===== src/rtl/pl_scrambler_pkg.sv =====
// Shared constants and helpers for the PL scrambler: Gold generator seeds,
// tap positions, the Rn rotation encoding and a one-step generator advance.
package pl_scrambler_pkg;

  localparam logic [17:0] X_SEED = 18'h00001;
  localparam logic [17:0] Y_SEED = 18'h3FFFF;

  // Feedback taps (bit 0 is always part of the feedback)
  localparam int X_FB_TAP   = 7;
  localparam int Y_FB_TAP_A = 10;
  localparam int Y_FB_TAP_B = 7;
  localparam int Y_FB_TAP_C = 5;

  // z1 taps: x bits 4,6,15 and y bits 5,6,8..15
  localparam logic [17:0] Z1_X_MASK = 18'h08050;
  localparam logic [17:0] Z1_Y_MASK = 18'h0FF60;

  typedef enum logic [1:0] {
    ROT_0   = 2'd0,  // ( I,  Q)
    ROT_90  = 2'd1,  // (-Q,  I)
    ROT_180 = 2'd2,  // (-I, -Q)
    ROT_270 = 2'd3   // ( Q, -I)
  } rn_e;

  typedef struct packed {
    logic [17:0] x;
    logic [17:0] y;
  } gold_t;

  // Advance both LFSRs by one symbol
  function automatic gold_t gold_step(input gold_t g);
    gold_t n;
    n.x = {g.x[X_FB_TAP] ^ g.x[0], g.x[17:1]};
    n.y = {g.y[Y_FB_TAP_A] ^ g.y[Y_FB_TAP_B] ^ g.y[Y_FB_TAP_C] ^ g.y[0], g.y[17:1]};
    return n;
  endfunction

  // Rn = {z1, z0} for the symbol using generator state g
  function automatic logic [1:0] gold_rn(input gold_t g);
    logic z0;
    logic z1;
    z0 = g.x[0] ^ g.y[0];
    z1 = (^(g.x & Z1_X_MASK)) ^ (^(g.y & Z1_Y_MASK));
    return {z1, z0};
  endfunction

endpackage


===== src/rtl/pl_rotate.sv =====
// Combinational quarter-turn rotation of one complex symbol by Rn.
// Negation saturates so the most negative code maps to the most positive.
module pl_rotate
  import pl_scrambler_pkg::*;
#(
  parameter int SYM_W = 8
) (
  input  logic [SYM_W-1:0] sym_i,
  input  logic [SYM_W-1:0] sym_q,
  input  logic [1:0]       rn,
  output logic [SYM_W-1:0] rot_i,
  output logic [SYM_W-1:0] rot_q
);

  localparam logic [SYM_W-1:0] S_MIN = {1'b1, {(SYM_W-1){1'b0}}};
  localparam logic [SYM_W-1:0] S_MAX = {1'b0, {(SYM_W-1){1'b1}}};

  logic [SYM_W-1:0] neg_i;
  logic [SYM_W-1:0] neg_q;

  assign neg_i = (sym_i == S_MIN) ? S_MAX : -sym_i;
  assign neg_q = (sym_q == S_MIN) ? S_MAX : -sym_q;

  // select the rotated pair
  always_comb begin
    rot_i = sym_i;
    rot_q = sym_q;
    case (rn_e'(rn))
      ROT_0:   begin rot_i = sym_i; rot_q = sym_q; end
      ROT_90:  begin rot_i = neg_q; rot_q = sym_i; end
      ROT_180: begin rot_i = neg_i; rot_q = neg_q; end
      ROT_270: begin rot_i = sym_q; rot_q = neg_i; end
      default: begin rot_i = sym_i; rot_q = sym_q; end
    endcase
  end

endmodule


===== src/rtl/pl_scrambler.sv =====
// Physical-layer scrambler: Gold-sequence Rn per symbol, LANES symbols per
// beat, one-cycle registered output with a ready/valid skid-free handshake.
module pl_scrambler
  import pl_scrambler_pkg::*;
#(
  parameter int LANES     = 1,
  parameter int SYM_W     = 8,
  parameter int FRAME_LEN = 90
) (
  input  logic                   i_clk,
  input  logic                   i_reset,
  input  logic [17:0]            i_x_init,
  input  logic                   i_bypass,
  input  logic                   i_valid,
  output logic                   o_ready,
  input  logic                   i_sof,
  input  logic [LANES*SYM_W-1:0] i_i,
  input  logic [LANES*SYM_W-1:0] i_q,
  output logic                   o_valid,
  input  logic                   i_ready,
  output logic [LANES*SYM_W-1:0] o_i,
  output logic [LANES*SYM_W-1:0] o_q,
  output logic [2*LANES-1:0]     o_rn,
  output logic                   o_sof,
  output logic                   o_sof_err
);

  localparam int               CNT_W   = 17;
  localparam logic [CNT_W-1:0] LANES_C = CNT_W'(LANES);
  localparam logic [CNT_W-1:0] FRAME_C = CNT_W'(FRAME_LEN);

  gold_t                          gen_q;
  gold_t [LANES:0]                gold;
  logic  [CNT_W-1:0]              cnt_q;
  logic  [CNT_W-1:0]              cnt_inc;
  logic  [CNT_W-1:0]              cnt_nxt;
  logic                           accept;
  logic                           frame_start;
  logic                           sof_err;
  logic  [LANES-1:0][1:0]         lane_rn;
  logic  [LANES-1:0][SYM_W-1:0]   lane_i;
  logic  [LANES-1:0][SYM_W-1:0]   lane_q;
  logic  [LANES-1:0][SYM_W-1:0]   rot_i;
  logic  [LANES-1:0][SYM_W-1:0]   rot_q;

  assign o_ready = i_ready | ~o_valid;
  assign accept  = i_valid & o_ready;

  // A counter value of 0 means the next symbol opens a frame; an explicit
  // i_sof mid-frame restarts the frame and is flagged.
  assign frame_start = i_sof | (cnt_q == '0);
  assign sof_err     = accept & i_sof & (cnt_q != '0);

  assign cnt_inc = (frame_start ? '0 : cnt_q) + LANES_C;
  assign cnt_nxt = (cnt_inc >= FRAME_C) ? '0 : cnt_inc;

  assign gold[0] = frame_start ? gold_t'{x: i_x_init, y: Y_SEED} : gen_q;
  assign lane_i  = i_i;
  assign lane_q  = i_q;

  // Lane k sees the generator k steps after the beat's start state
  for (genvar k = 0; k < LANES; k++) begin : g_lane
    assign gold[k+1]  = gold_step(gold[k]);
    assign lane_rn[k] = i_bypass ? 2'b00 : gold_rn(gold[k]);

    pl_rotate #(.SYM_W(SYM_W)) u_rot (
      .sym_i (lane_i[k]),
      .sym_q (lane_q[k]),
      .rn    (lane_rn[k]),
      .rot_i (rot_i[k]),
      .rot_q (rot_q[k])
    );
  end

  // generator and symbol counter advance only on accepted beats
  always_ff @(posedge i_clk or posedge i_reset) begin
    if (i_reset) begin
      gen_q <= gold_t'{x: X_SEED, y: Y_SEED};
      cnt_q <= '0;
    end else if (accept) begin
      gen_q <= gold[LANES];
      cnt_q <= cnt_nxt;
    end
  end

  // output register; holds its beat while downstream stalls
  always_ff @(posedge i_clk or posedge i_reset) begin
    if (i_reset) begin
      o_valid   <= 1'b0;
      o_sof     <= 1'b0;
      o_sof_err <= 1'b0;
      o_i       <= '0;
      o_q       <= '0;
      o_rn      <= '0;
    end else begin
      o_sof_err <= sof_err;
      if (o_ready) begin
        o_valid <= i_valid;
        if (i_valid) begin
          o_i   <= rot_i;
          o_q   <= rot_q;
          o_rn  <= lane_rn;
          o_sof <= frame_start;
        end
      end
    end
  end

endmodule


===== config.mk =====
export PLATFORM = ihp-sg13g2
export DESIGN_NAME = pl_scrambler
export DESIGN_NICKNAME = d
export VERILOG_FILES = /design/src/rtl/pl_scrambler_pkg.sv /design/src/rtl/pl_rotate.sv /design/src/rtl/pl_scrambler.sv
export SDC_FILE = /design/constraint.sdc
export NUM_CORES = 1
export LEC_CHECK = 0
export BUFFER_PORTS_ARGS = -buffer_cell sg13g2_buf_2
export CORE_MARGIN = 24
export CORE_UTILIZATION = 35
export CTS_CLUSTER_DIAMETER = 200
export DETAILED_ROUTE_END_ITERATION = 10
export RECOVER_POWER = 50
export SLEW_MARGIN = 20
export SYNTH_ARGS = -nofsm -noshare
export SYNTH_HDL_FRONTEND = slang
export SYNTH_SLANG_ARGS = --single-unit
export TNS_END_PERCENT = 30

===== constraint.sdc =====
create_clock -name i_clk -period 2.05 [get_ports i_clk]
set_input_delay 0.41 -clock i_clk [delete_from_list [all_inputs] [get_ports i_clk]]
set_output_delay 0.41 -clock i_clk [all_outputs]
set_load 0.05 [all_outputs]

==> results of run 1 <==
## final timing paths
check / cells past startpoint / startpoint / end
max reg2reg: 9 / gen_q[24] / o_i[3]
min reg2reg: 2 / gen_q[20] / gen_q[20]
max in group asynchronous: 4 / i_reset / gen_q[32]
max: 9 / gen_q[24] / o_i[3]
min in group asynchronous: 2 / i_reset / cnt_q[6]
min: 2 / gen_q[20] / gen_q[20]
## Yosys cell counts (all sizes together)
| library cell | count | share of area, % |
|---|---|---|
| nor4 | 3 | 0.59 |
| a21oi | 49 | 6.1 |
| buf | 43 | 4.7 |
| a22oi | 25 | 3.7 |
| nand2b | 17 | 2.1 |
| nand3b | 2 | 0.35 |
| o21ai | 72 | 8.9 |
| nor2b | 9 | 1.2 |
| xnor2 | 16 | 3.2 |
| and3 | 1 | 0.17 |
| mux2 | 4 | 0.99 |
| dfrbpq | 64 | 43 |
| and2 | 27 | 3.3 |
| nand3 | 29 | 3.6 |
| nor3 | 12 | 1.7 |
| nor2 | 23 | 2.4 |
| a221oi | 13 | 2.6 |
| or2 | 5 | 0.62 |
| xor2 | 6 | 1.2 |
| a21o | 16 | 2.8 |
| nand2 | 38 | 3.7 |
| nand4 | 2 | 0.30 |
| inv | 41 | 3.0 |
| or3 | 2 | 0.35 |
## state kept, by name (all words and copies together), names as in the netlist
signal and count:
o_sof 1, gen_q 36, o_rn 2, o_q 8, o_i 8, o_valid 1
cnt_q 7, o_sof_err 1
## routing by layer
layer	wire (um)	track usage (%)
Metal2	8760	15.3
Metal4	541	0
Metal5	34	0
Metal3	6710	9.04
## cell type report
class	instances	area, um^2
fillers	1280	11600
multi-input cells	371	3660
clock buffers	17	749
repair buffers	110	898
flip-flops and latches	64	3140
inverters	41	223
## stage by stage
step | power (mW) | instance area (um^2)
after floorplan | 2.61 | 7360
after global placement | 2.86 | 7960
after detailed placement | 2.88 | 7960
after CTS | 4.50 | 8710
after global routing | 4.64 | 8660
final | 4.46 | 8660
## power groups by stage
stage          registers [mW]  logic, mW  clock network, mW
2_1_floorplan            2.11      0.500                  0
3_3_place_gp             1.98      0.880                  0
3_5_place_dp             1.99      0.886                  0
4_1_cts                  1.98      0.892               1.63
5_1_grt                  1.99      0.971               1.68
6_report                 1.97      0.881               1.61
## critical path: stages (launching register included)
cell,delay [ns]
dfrbpq_1,0.21
xor2_1,0.14
xnor2_1,0.12
xnor2_1,0.16
xnor2_1,0.25
a21oi_2,0.19
nor2_2,0.18
buf_2,0.17
a22oi_1,0.10
a22oi_1,0.09
## kinds of logic (layout without fill, tap and decap cells)
family / Yosys count / after routing / share of synthesized area [%]
mux: 4 / 4 / 0.986
xor+xnor: 22 / 22 / 4.34
simple gates: 170 / 170 / 20.4
flops: 64 / 64 / 42.6
buf+inv: 84 / 168 / 7.72
compound gates: 175 / 175 / 24.0
==> impl_metrics.csv, run 1 <==
group,metric,value,unit
power_and_ir_drop,p_leak,770,nW
setup_path,cp.arrival,1.89,ns
finish,drive_gt1_share,13.3,%
detailed_routing,drcViolationCount,0,
power_and_ir_drop,switchingPower,1.09,mW
finish,antenna_cells,0,
timing,post-route-period-util,84.6,%
power_and_ir_drop,swShare,24.5,%
status,violations,"max-fanout violations",
job,maxCapViolations,0,
finish,nNetsFinal,645,
detailed_routing,vias,3908,
placement,place.gp.congestion,0.483,
detailed_routing,finalWirelength,16.0,mm
floorplanning,placementRows,37,
timing,worst_pin_slew,0.392,ns
setup_path,worstPathRequired,2.20,ns
detailed_routing,detail_route.vias_per_cell,6.48,
placement,dp_cells,586,
clock_network,htreeDepth,4,
synthesis,avgSynthCellArea,14.2,um^2
synthesis,synth_cell_types,32,
status,status,"finished with violations",
power_and_ir_drop,clock_power_share,36.1,%
timing,whs,0.280,ns
clock_network,cts_hold_buffers,0,
timing,finalWorstSetupSlack,0.316,ns
global_routing,overflow,0,
global_routing,grt.total_usage,5.92,%
synthesis,synth_warnings,1,
clock_network,clkLatencyLatePin,0.30,ns
finish,area_growth,17.7,%
timing,fin_worst_skew,0.00846,ns
timing,relSlewSlack,84.4,%
detailed_routing,wire_per_inst,26.6,um
power_and_ir_drop,vdd_ir_drop_max,21000,uV
global_routing,antenna_found_initial,0,
clock_network,cts_buffer_depth,2,
placement,numPortBuffers,61,
floorplanning,die_h,193,um
placement,place_ws,0.170,ns
floorplanning,nWellTaps,0,
timing,tns,0,ns
detailed_routing,dr.first_iter.drc_count,285,
hold_path,min_path_type,"reg2reg",
timing,min_period,1.73,ns
synthesis,synthesis.instances,519,
floorplanning,die_w,193,um
timing,timing.fmax,577,MHz
clock_network,postCtsResizedCells,0,
global_routing,grt_pass1_wl,25.4,mm
power_and_ir_drop,comb_power_share,19.7,%
timing,rsz0062_at_grt,"no",
finish,utilization,42.7,%
setup_path,r2r_setup_slack,0.32,ns
floorplanning,initial_utilization,36.3,%
timing,hold_viol_final,0,
setup_path,end_kind,"register",
synthesis,ys_ff_latch,64,
placement,dp_hpwl,12.7,mm
global_routing,first_global_vias,3866,
finish,layout_commonest_cell,"o21ai_1",
detailed_routing,antenna_left,0,
setup_path,path_max_fanout,7,
floorplanning,core_area,20300,um^2
clock_network,cts_root_buf,"buf_8",
timing,finalSetupViolations,0,
synthesis,synth_area,7360,um^2
floorplanning,die_area,37300,um^2
setup_path,critical_path_class,"reg2reg",
clock_network,cts_tree,"done",
floorplanning,boundaryPins,62,
power_and_ir_drop,sequentialPowerShare,44.2,%
timing,final_max_slew_viol_count,0,
synthesis,seq_area_frac_synth,42.6,%
timing,fanout_violations,1,
synthesis,syn_nets,559,
clock_network,cts_setup_buffers,0,
clock_network,cts.sinks,64,
clock_network,cts-buffers-inserted,17,
power_and_ir_drop,p_per_area,515,nW/um^2
global_routing,grt_max_degree,17,
setup_path,worstSetupStartpointType,"register",
power_and_ir_drop,power.internal,3.37,mW
clock_network,path_clk_slew,0.03,ns
finish,fin_cells,603,
detailed_routing,first_pass_iters,5,
finish,final_cell_mix,"72 x o21ai_1, 64 x dfrbpq_1, 55 x buf_2, 55 x buf_1, 48 x a21oi_1",
(Power assumes the default switching activity.)
==> run 2, diff against run 1 <==
Clock period 2.05 ns to 1.4 ns, I/O delays scaled along.
==> impl_metrics.csv, run 2 (synthesized netlist as in run 1, its figures left out) <==
group,metric,value,unit
global_routing,grt_pass1_wl,27.2,mm
global_routing,first_global_vias,4247,
timing,min_period,1.50,ns
finish,final_cell_mix,"122 x buf_1, 81 x buf_2, 72 x o21ai_1",
power_and_ir_drop,p_per_area,711,nW/um^2
clock_network,cts_tree,"done",
finish,fin_cells,707,
floorplanning,core_area,20300,um^2
finish,antenna_cells,0,
clock_network,cts_hold_buffers,0,
job,maxCapViolations,0,
status,violations,"max-fanout violations, negative setup slack",
floorplanning,placementRows,37,
timing,post-route-period-util,107,%
timing,finalWorstSetupSlack,-0.0994,ns
power_and_ir_drop,p_leak,721,nW
finish,multi_input_area,3690,um^2
setup_path,cp.arrival,1.66,ns
timing,relSlewSlack,89.6,%
detailed_routing,finalWirelength,17.4,mm
setup_path,cpPeakStageDelay,0.19,ns
hold_path,min_path_type,"in2reg",
setup_path,critical_path_class,"reg2reg",
detailed_routing,dr.first_iter.drc_count,250,
finish,largestRegisters,"gen_q x36, o_i x8, o_q x8",
floorplanning,nWellTaps,0,
setup_path,end_kind,"register",
power_and_ir_drop,vdd_ir_drop_max,14200,uV
finish,area.sequential,3140,um^2
detailed_routing,first_pass_iters,5,
finish,fillerInstances,1221,
detailed_routing,wl_metal2,9.51,mm
timing,hold_viol_final,0,
clock_network,cts_root_buf,"buf_8",
detailed_routing,metal3_length,7.25,mm
global_routing,overflow,0,
clock_network,cts.sinks,64,
finish,largest-register,"gen_q",
setup_path,crit_chain,"xor2_1 > xnor2_1 > xnor2_1 > xnor2_1 > buf_2 > o21ai_1 > buf_2 > buf_1 > a221oi_1 > a22oi_1",
finish,utilization,47.7,%
global_routing,grt_max_degree,17,
clock_network,clkLatencyLatePin,0.30,ns
status,status,"finished with violations",
floorplanning,die_area,37300,um^2
timing,timing.fmax,667,MHz
detailed_routing,drcViolationCount,0,
placement,numPortBuffers,61,
detailed_routing,vias,4308,
setup_path,path_max_fanout,7,
floorplanning,boundaryPins,62,
finish,layout_commonest_cell,"buf_1",
floorplanning,die_h,193,um
timing,finalSetupViolations,15,
detailed_routing,wire_per_inst,24.7,um
timing,final_max_slew_viol_count,0,
detailed_routing,metal4WireLength,675,um
setup_path,cp_common_cell,"xnor2_1",
timing,worst_pin_slew,0.261,ns
finish,largest_reg_flops,36,
global_routing,grt.total_usage,6.40,%
timing,rsz0062_at_grt,"yes",
setup_path,worstPathRequired,1.56,ns
global_routing,antenna_found_initial,0,
placement,place.gp.congestion,0.482,
finish,nNetsFinal,749,
floorplanning,die_w,193,um
floorplanning,initial_utilization,36.3,%
clock_network,htreeDepth,4,
finish,drive_gt1_share,17.5,%
timing,whs,0.168,ns
detailed_routing,detail_route.vias_per_cell,6.09,
placement,dp_cells,685,
timing,fanout_violations,1,
clock_network,cts-buffers-inserted,17,
clock_network,path_clk_slew,0.03,ns
clock_network,cts_buffer_depth,2,
setup_path,critPathSlowestCell,"dfrbpq_1",
detailed_routing,antenna_left,0,
setup_path,worstSetupStartpointType,"register",
finish,area_growth,31.3,%
placement,dp_hpwl,13.8,mm
timing,fin_worst_skew,0.00895,ns
-- run 2: repair_timing --
action | CTS | global route
gates resized for setup | 5 | 13
pin swaps | 19 | 15
setup buffers | 3 | 2
setup endpoints to repair | 17 | 37
-- run 2: report_power, final --
part / internal (mW) / total [mW] / switching [mW]
clock network: 1.71 / 2.37 / 0.662
registers: 2.79 / 2.88 / 0.0890
logic: 0.672 / 1.63 / 0.957
total: 5.17 / 6.88 / 1.71
-- run 2: through the flow --
stage               worst slack (ns)  setup TNS, ns  instance area [um^2]  power, mW
finish                       -0.0994          -1.02                  9660       6.88
global route                  -0.230          -3.06                  9660       7.16
CTS                           -0.112          -1.10                  9610       6.90
detailed placement            -0.117          -1.21                  8820       4.43
global placement             -0.0892         -0.523                  8820       4.40
floorplan                    -0.0399         -0.207                  7360       3.82
-- run 2: cell type report --
cell class,count,area share (%)
clock buffers,17,7.75
inverters,41,2.31
multi-input cells,371,38.2
flip-flops and latches,64,32.5
repair buffers,214,19.3
-- run 2: metal layers --
metal / GRT usage, % / vias up / share of wire [%]
Metal5: 0 / - / 0.046
Metal4: 0.0121 / 4 / 3.9
Metal3: 9.36 / 145 / 42
Metal2: 17.1 / 1937 / 55
Metal1: - / 2222 / -
-- run 2: final timing paths --
check / start / end / slack (ns) / depth (start not counted)
max: gen_q[14] / o_q[3] / -0.1 / 10
min: i_valid / o_valid / 0.17 / 2
max reg2reg: gen_q[14] / o_q[3] / -0.1 / 10
min reg2reg: gen_q[34] / gen_q[34] / 0.28 / 2
max in group asynchronous: i_reset / o_q[6] / 0.56 / 4
min in group asynchronous: i_reset / gen_q[13] / 0.43 / 3
-- run 2: worst max-delay path: cells and delay by family (launching register included) --
kind | cells | cell delay, ns
xor+xnor | 4 | 0.53
buf+inv | 3 | 0.33
compound gates | 3 | 0.32
flops | 1 | 0.19
==> run 3, diff against run 2 <==
Settings changed: ABC_AREA set to 1.
==> impl_metrics.csv, run 3 <==
group,metric,value,unit
status,status,"finished with violations",
status,violations,"max-fanout violations, negative setup slack",
power_and_ir_drop,power.internal,6.04,mW
timing,finalWorstSetupSlack,-0.421,ns
synthesis,synth_cell_types,26,
power_and_ir_drop,p_per_area,841,nW/um^2
global_routing,grt_max_degree,17,
timing,fanout_violations,1,
setup_path,end_kind,"register",
synthesis,post-synth-top-count-cell,"nand3_1",
setup_path,cpPeakStageDelay,0.19,ns
floorplanning,placementRows,37,
setup_path,worstPathRequired,1.58,ns
finish,largest_reg_flops,36,
floorplanning,die_h,192,um
timing,whs,0.195,ns
power_and_ir_drop,comb_power_share,34.9,%
hold_path,holdPathStages,3,
clock_network,cts_tree,"done",
global_routing,antenna_found_initial,0,
detailed_routing,first_pass_iters,4,
floorplanning,core_area,20100,um^2
floorplanning,nWellTaps,0,
synthesis,synth_ff_type,"dfrbpq_1",
detailed_routing,finalWirelength,17.2,mm
synthesis,synthesis.instances,550,
synthesis,avgSynthCellArea,13.2,um^2
clock_network,htreeDepth,4,
job,maxCapViolations,0,
timing,timing.fmax,549,MHz
finish,layout_commonest_cell,"buf_1",
global_routing,grt_pass1_wl,27.5,mm
detailed_routing,drcViolationCount,0,
power_and_ir_drop,p_total,8.44,mW
setup_path,worstSetupStartpoint,"cnt_q[0]",
detailed_routing,vias,4474,
detailed_routing,antenna_left,0,
hold_path,min-delay-start,"i_x_init[1]",
finish,largestRegisters,"gen_q x36, o_i x8, o_q x8",
synthesis,syn_nets,590,
finish,area_growth,37.7,%
floorplanning,initial_utilization,36.2,%
finish,drive_gt1_share,21.5,%
timing,post-route-period-util,130,%
finish,nNetsFinal,820,
timing,finalSetupViolations,26,
timing,rsz0062_at_grt,"yes",
setup_path,critPathSlowestCell,"dfrbpq_2",
power_and_ir_drop,switchingPower,2.40,mW
power_and_ir_drop,sequentialPowerShare,37.1,%
synthesis,seq_area_frac_synth,43.0,%
clock_network,path_clk_slew,0.03,ns
global_routing,first_global_vias,4496,
setup_path,reg2regPathDepth,19,
power_and_ir_drop,p_leak,693,nW
placement,place_ws,-0.459,ns
finish,largest-register,"gen_q",
setup_path,cp_common_cell,"nor2_2",
global_routing,grt.total_usage,6.41,%
power_and_ir_drop,vdd_ir_drop_max,15800,uV
setup_path,cp.arrival,2.00,ns
clock_network,cts.sinks,64,
clock_network,clkLatencyLatePin,0.29,ns
timing,tns,-7.43,ns
synthesis,synth_warnings,1,
detailed_routing,dr.first_iter.drc_count,257,
setup_path,path_max_fanout,7,
synthesis,synth_commonest_cells,"81 x nand3_1, 75 x nand2_1, 64 x dfrbpq_1, 61 x inv_1, 60 x nor2_1",
timing,final_max_slew_viol_count,0,
detailed_routing,wire_per_inst,22.1,um
setup_path,r2r-start,"cnt_q[0]",
placement,numPortBuffers,61,
timing,worst_pin_slew,0.270,ns
synthesis,synth_top_area_cell,"dfrbpq_1",
synthesis,ys_ff_latch,64,
finish,final_cell_mix,"145 x buf_1, 81 x nand3_1, 79 x buf_2",
power_and_ir_drop,clock_power_share,28.1,%
finish,antenna_cells,0,
clock_network,cts-buffers-inserted,17,
floorplanning,die_w,192,um
clock_network,cts_buffer_depth,2,
setup_path,worstSetupStartpointType,"register",
setup_path,crit_chain,"nor2_2 > nand2_2 > nor2_2 > nor2_2 > buf_8 > o21ai_1 > buf_1 > xnor2_1 > buf_1 > xnor2_1 > nand2_1 > nand2_2 > nand2_2 > buf_8 > buf_8 > nand3_1 > nand2_1 > nor2_2 > nor2b_1",
setup_path,critical_path_class,"reg2reg",
power_and_ir_drop,swShare,28.4,%
synthesis,synth_area,7280,um^2
timing,relSlewSlack,89.2,%
timing,min_period,1.82,ns
synthesis,synth_top_cell_area_share,43.0,%
timing,fin_worst_skew,0.00892,ns
timing,hold_viol_final,0,
floorplanning,die_area,37000,um^2
floorplanning,boundaryPins,62,
hold_path,min_path_type,"in2reg",
global_routing,overflow,0,
clock_network,cts_root_buf,"buf_8",
placement,dp_hpwl,13.1,mm
synthesis,yosys-top-cells-area,"dfrbpq_1 43%, nand3_1 10%, nand2_1 7.5%, nor2_1 6.0%, o21ai_1 5.0%",
detailed_routing,detail_route.vias_per_cell,5.75,
placement,place.gp.congestion,0.518,
## run 3: cell count changes after synthesis, sizes merged, moves of 18 or more
cell   before  now
inv        41   62
nand2      38   78
a21oi      49   31
nand3      29   81
and2       27    0
nor2       23   65
o21ai      72   40
## run 3: worst paths after layout
| path | slack [ns] | to |
|---|---|---|
| max | -0.42 | o_i[3] |
| min | 0.20 | gen_q[18] |
| max reg2reg | -0.42 | o_i[3] |
| min reg2reg | 0.29 | gen_q[1] |
| max in group asynchronous | 0.55 | cnt_q[6] |
| min in group asynchronous | 0.29 | o_valid |
## run 3: cell families after synthesis
logic type / Yosys count / synth area share (%)
AOI/OAI and AO/OA: 86 / 11.2
xor gates and xnor gates: 9 / 1.79
muxes: 1 / 0.249
and+or+nand+nor: 296 / 34.8
buffers and inverters: 94 / 8.92
DFF: 64 / 43.0
## run 3: cell type report
cell class | count | area [um^2]
fillers | 1227 | 10100
inverters | 62 | 341
multi-input cells | 392 | 3610
clock buffers | 17 | 749
repair buffers | 243 | 2190
flip-flops and latches | 64 | 3140
## run 3: per-stage QoR
step           utilization [%]  instances  instance area, um^2
2_1_floorplan                -        550                 7300
3_3_place_gp              44.0        734                 8860
6_report                  49.8        778                10000
3_5_place_dp              44.0        734                 8860
4_1_cts                   49.1        774                 9890
5_1_grt                   49.8        778                10000
## run 3: what timing repair did
action / CTS / global route
hold buffers: 0 / 0
pin swaps: 23 / 21
setup buffers: 23 / 8
endpoints found under the hold margin: 0 / 0
endpoints found under the setup margin: 25 / 33
resized for setup: 22 / 27
## run 3: routing by layer
layer	routed length (um)	global-route usage (%)	vias up	share of wire, %
Metal4	523	0.0365	0	3.0
Metal1	-	-	2333	-
Metal2	9040	16.2	2029	53
Metal3	7630	10.0	112	44
Metal5	0	0	-	0
## run 3: critical path: cells and delay by family, from the launching register on
kind,cells,cell delay [ns]
flops,1,0.19
compound gates,1,0.10
simple gates,11,0.71
buf+inv,5,0.47
xor+xnor,2,0.22
## run 3: power groups by stage
stage | registers, mW | logic (mW) | clock network [mW]
2_1_floorplan | 3.45 | 1.25 | 0
3_3_place_gp | 3.13 | 2.38 | 0
3_5_place_dp | 3.14 | 2.42 | 0
4_1_cts | 3.12 | 2.64 | 2.39
5_1_grt | 3.16 | 3.18 | 2.47
6_report | 3.13 | 2.94 | 2.37
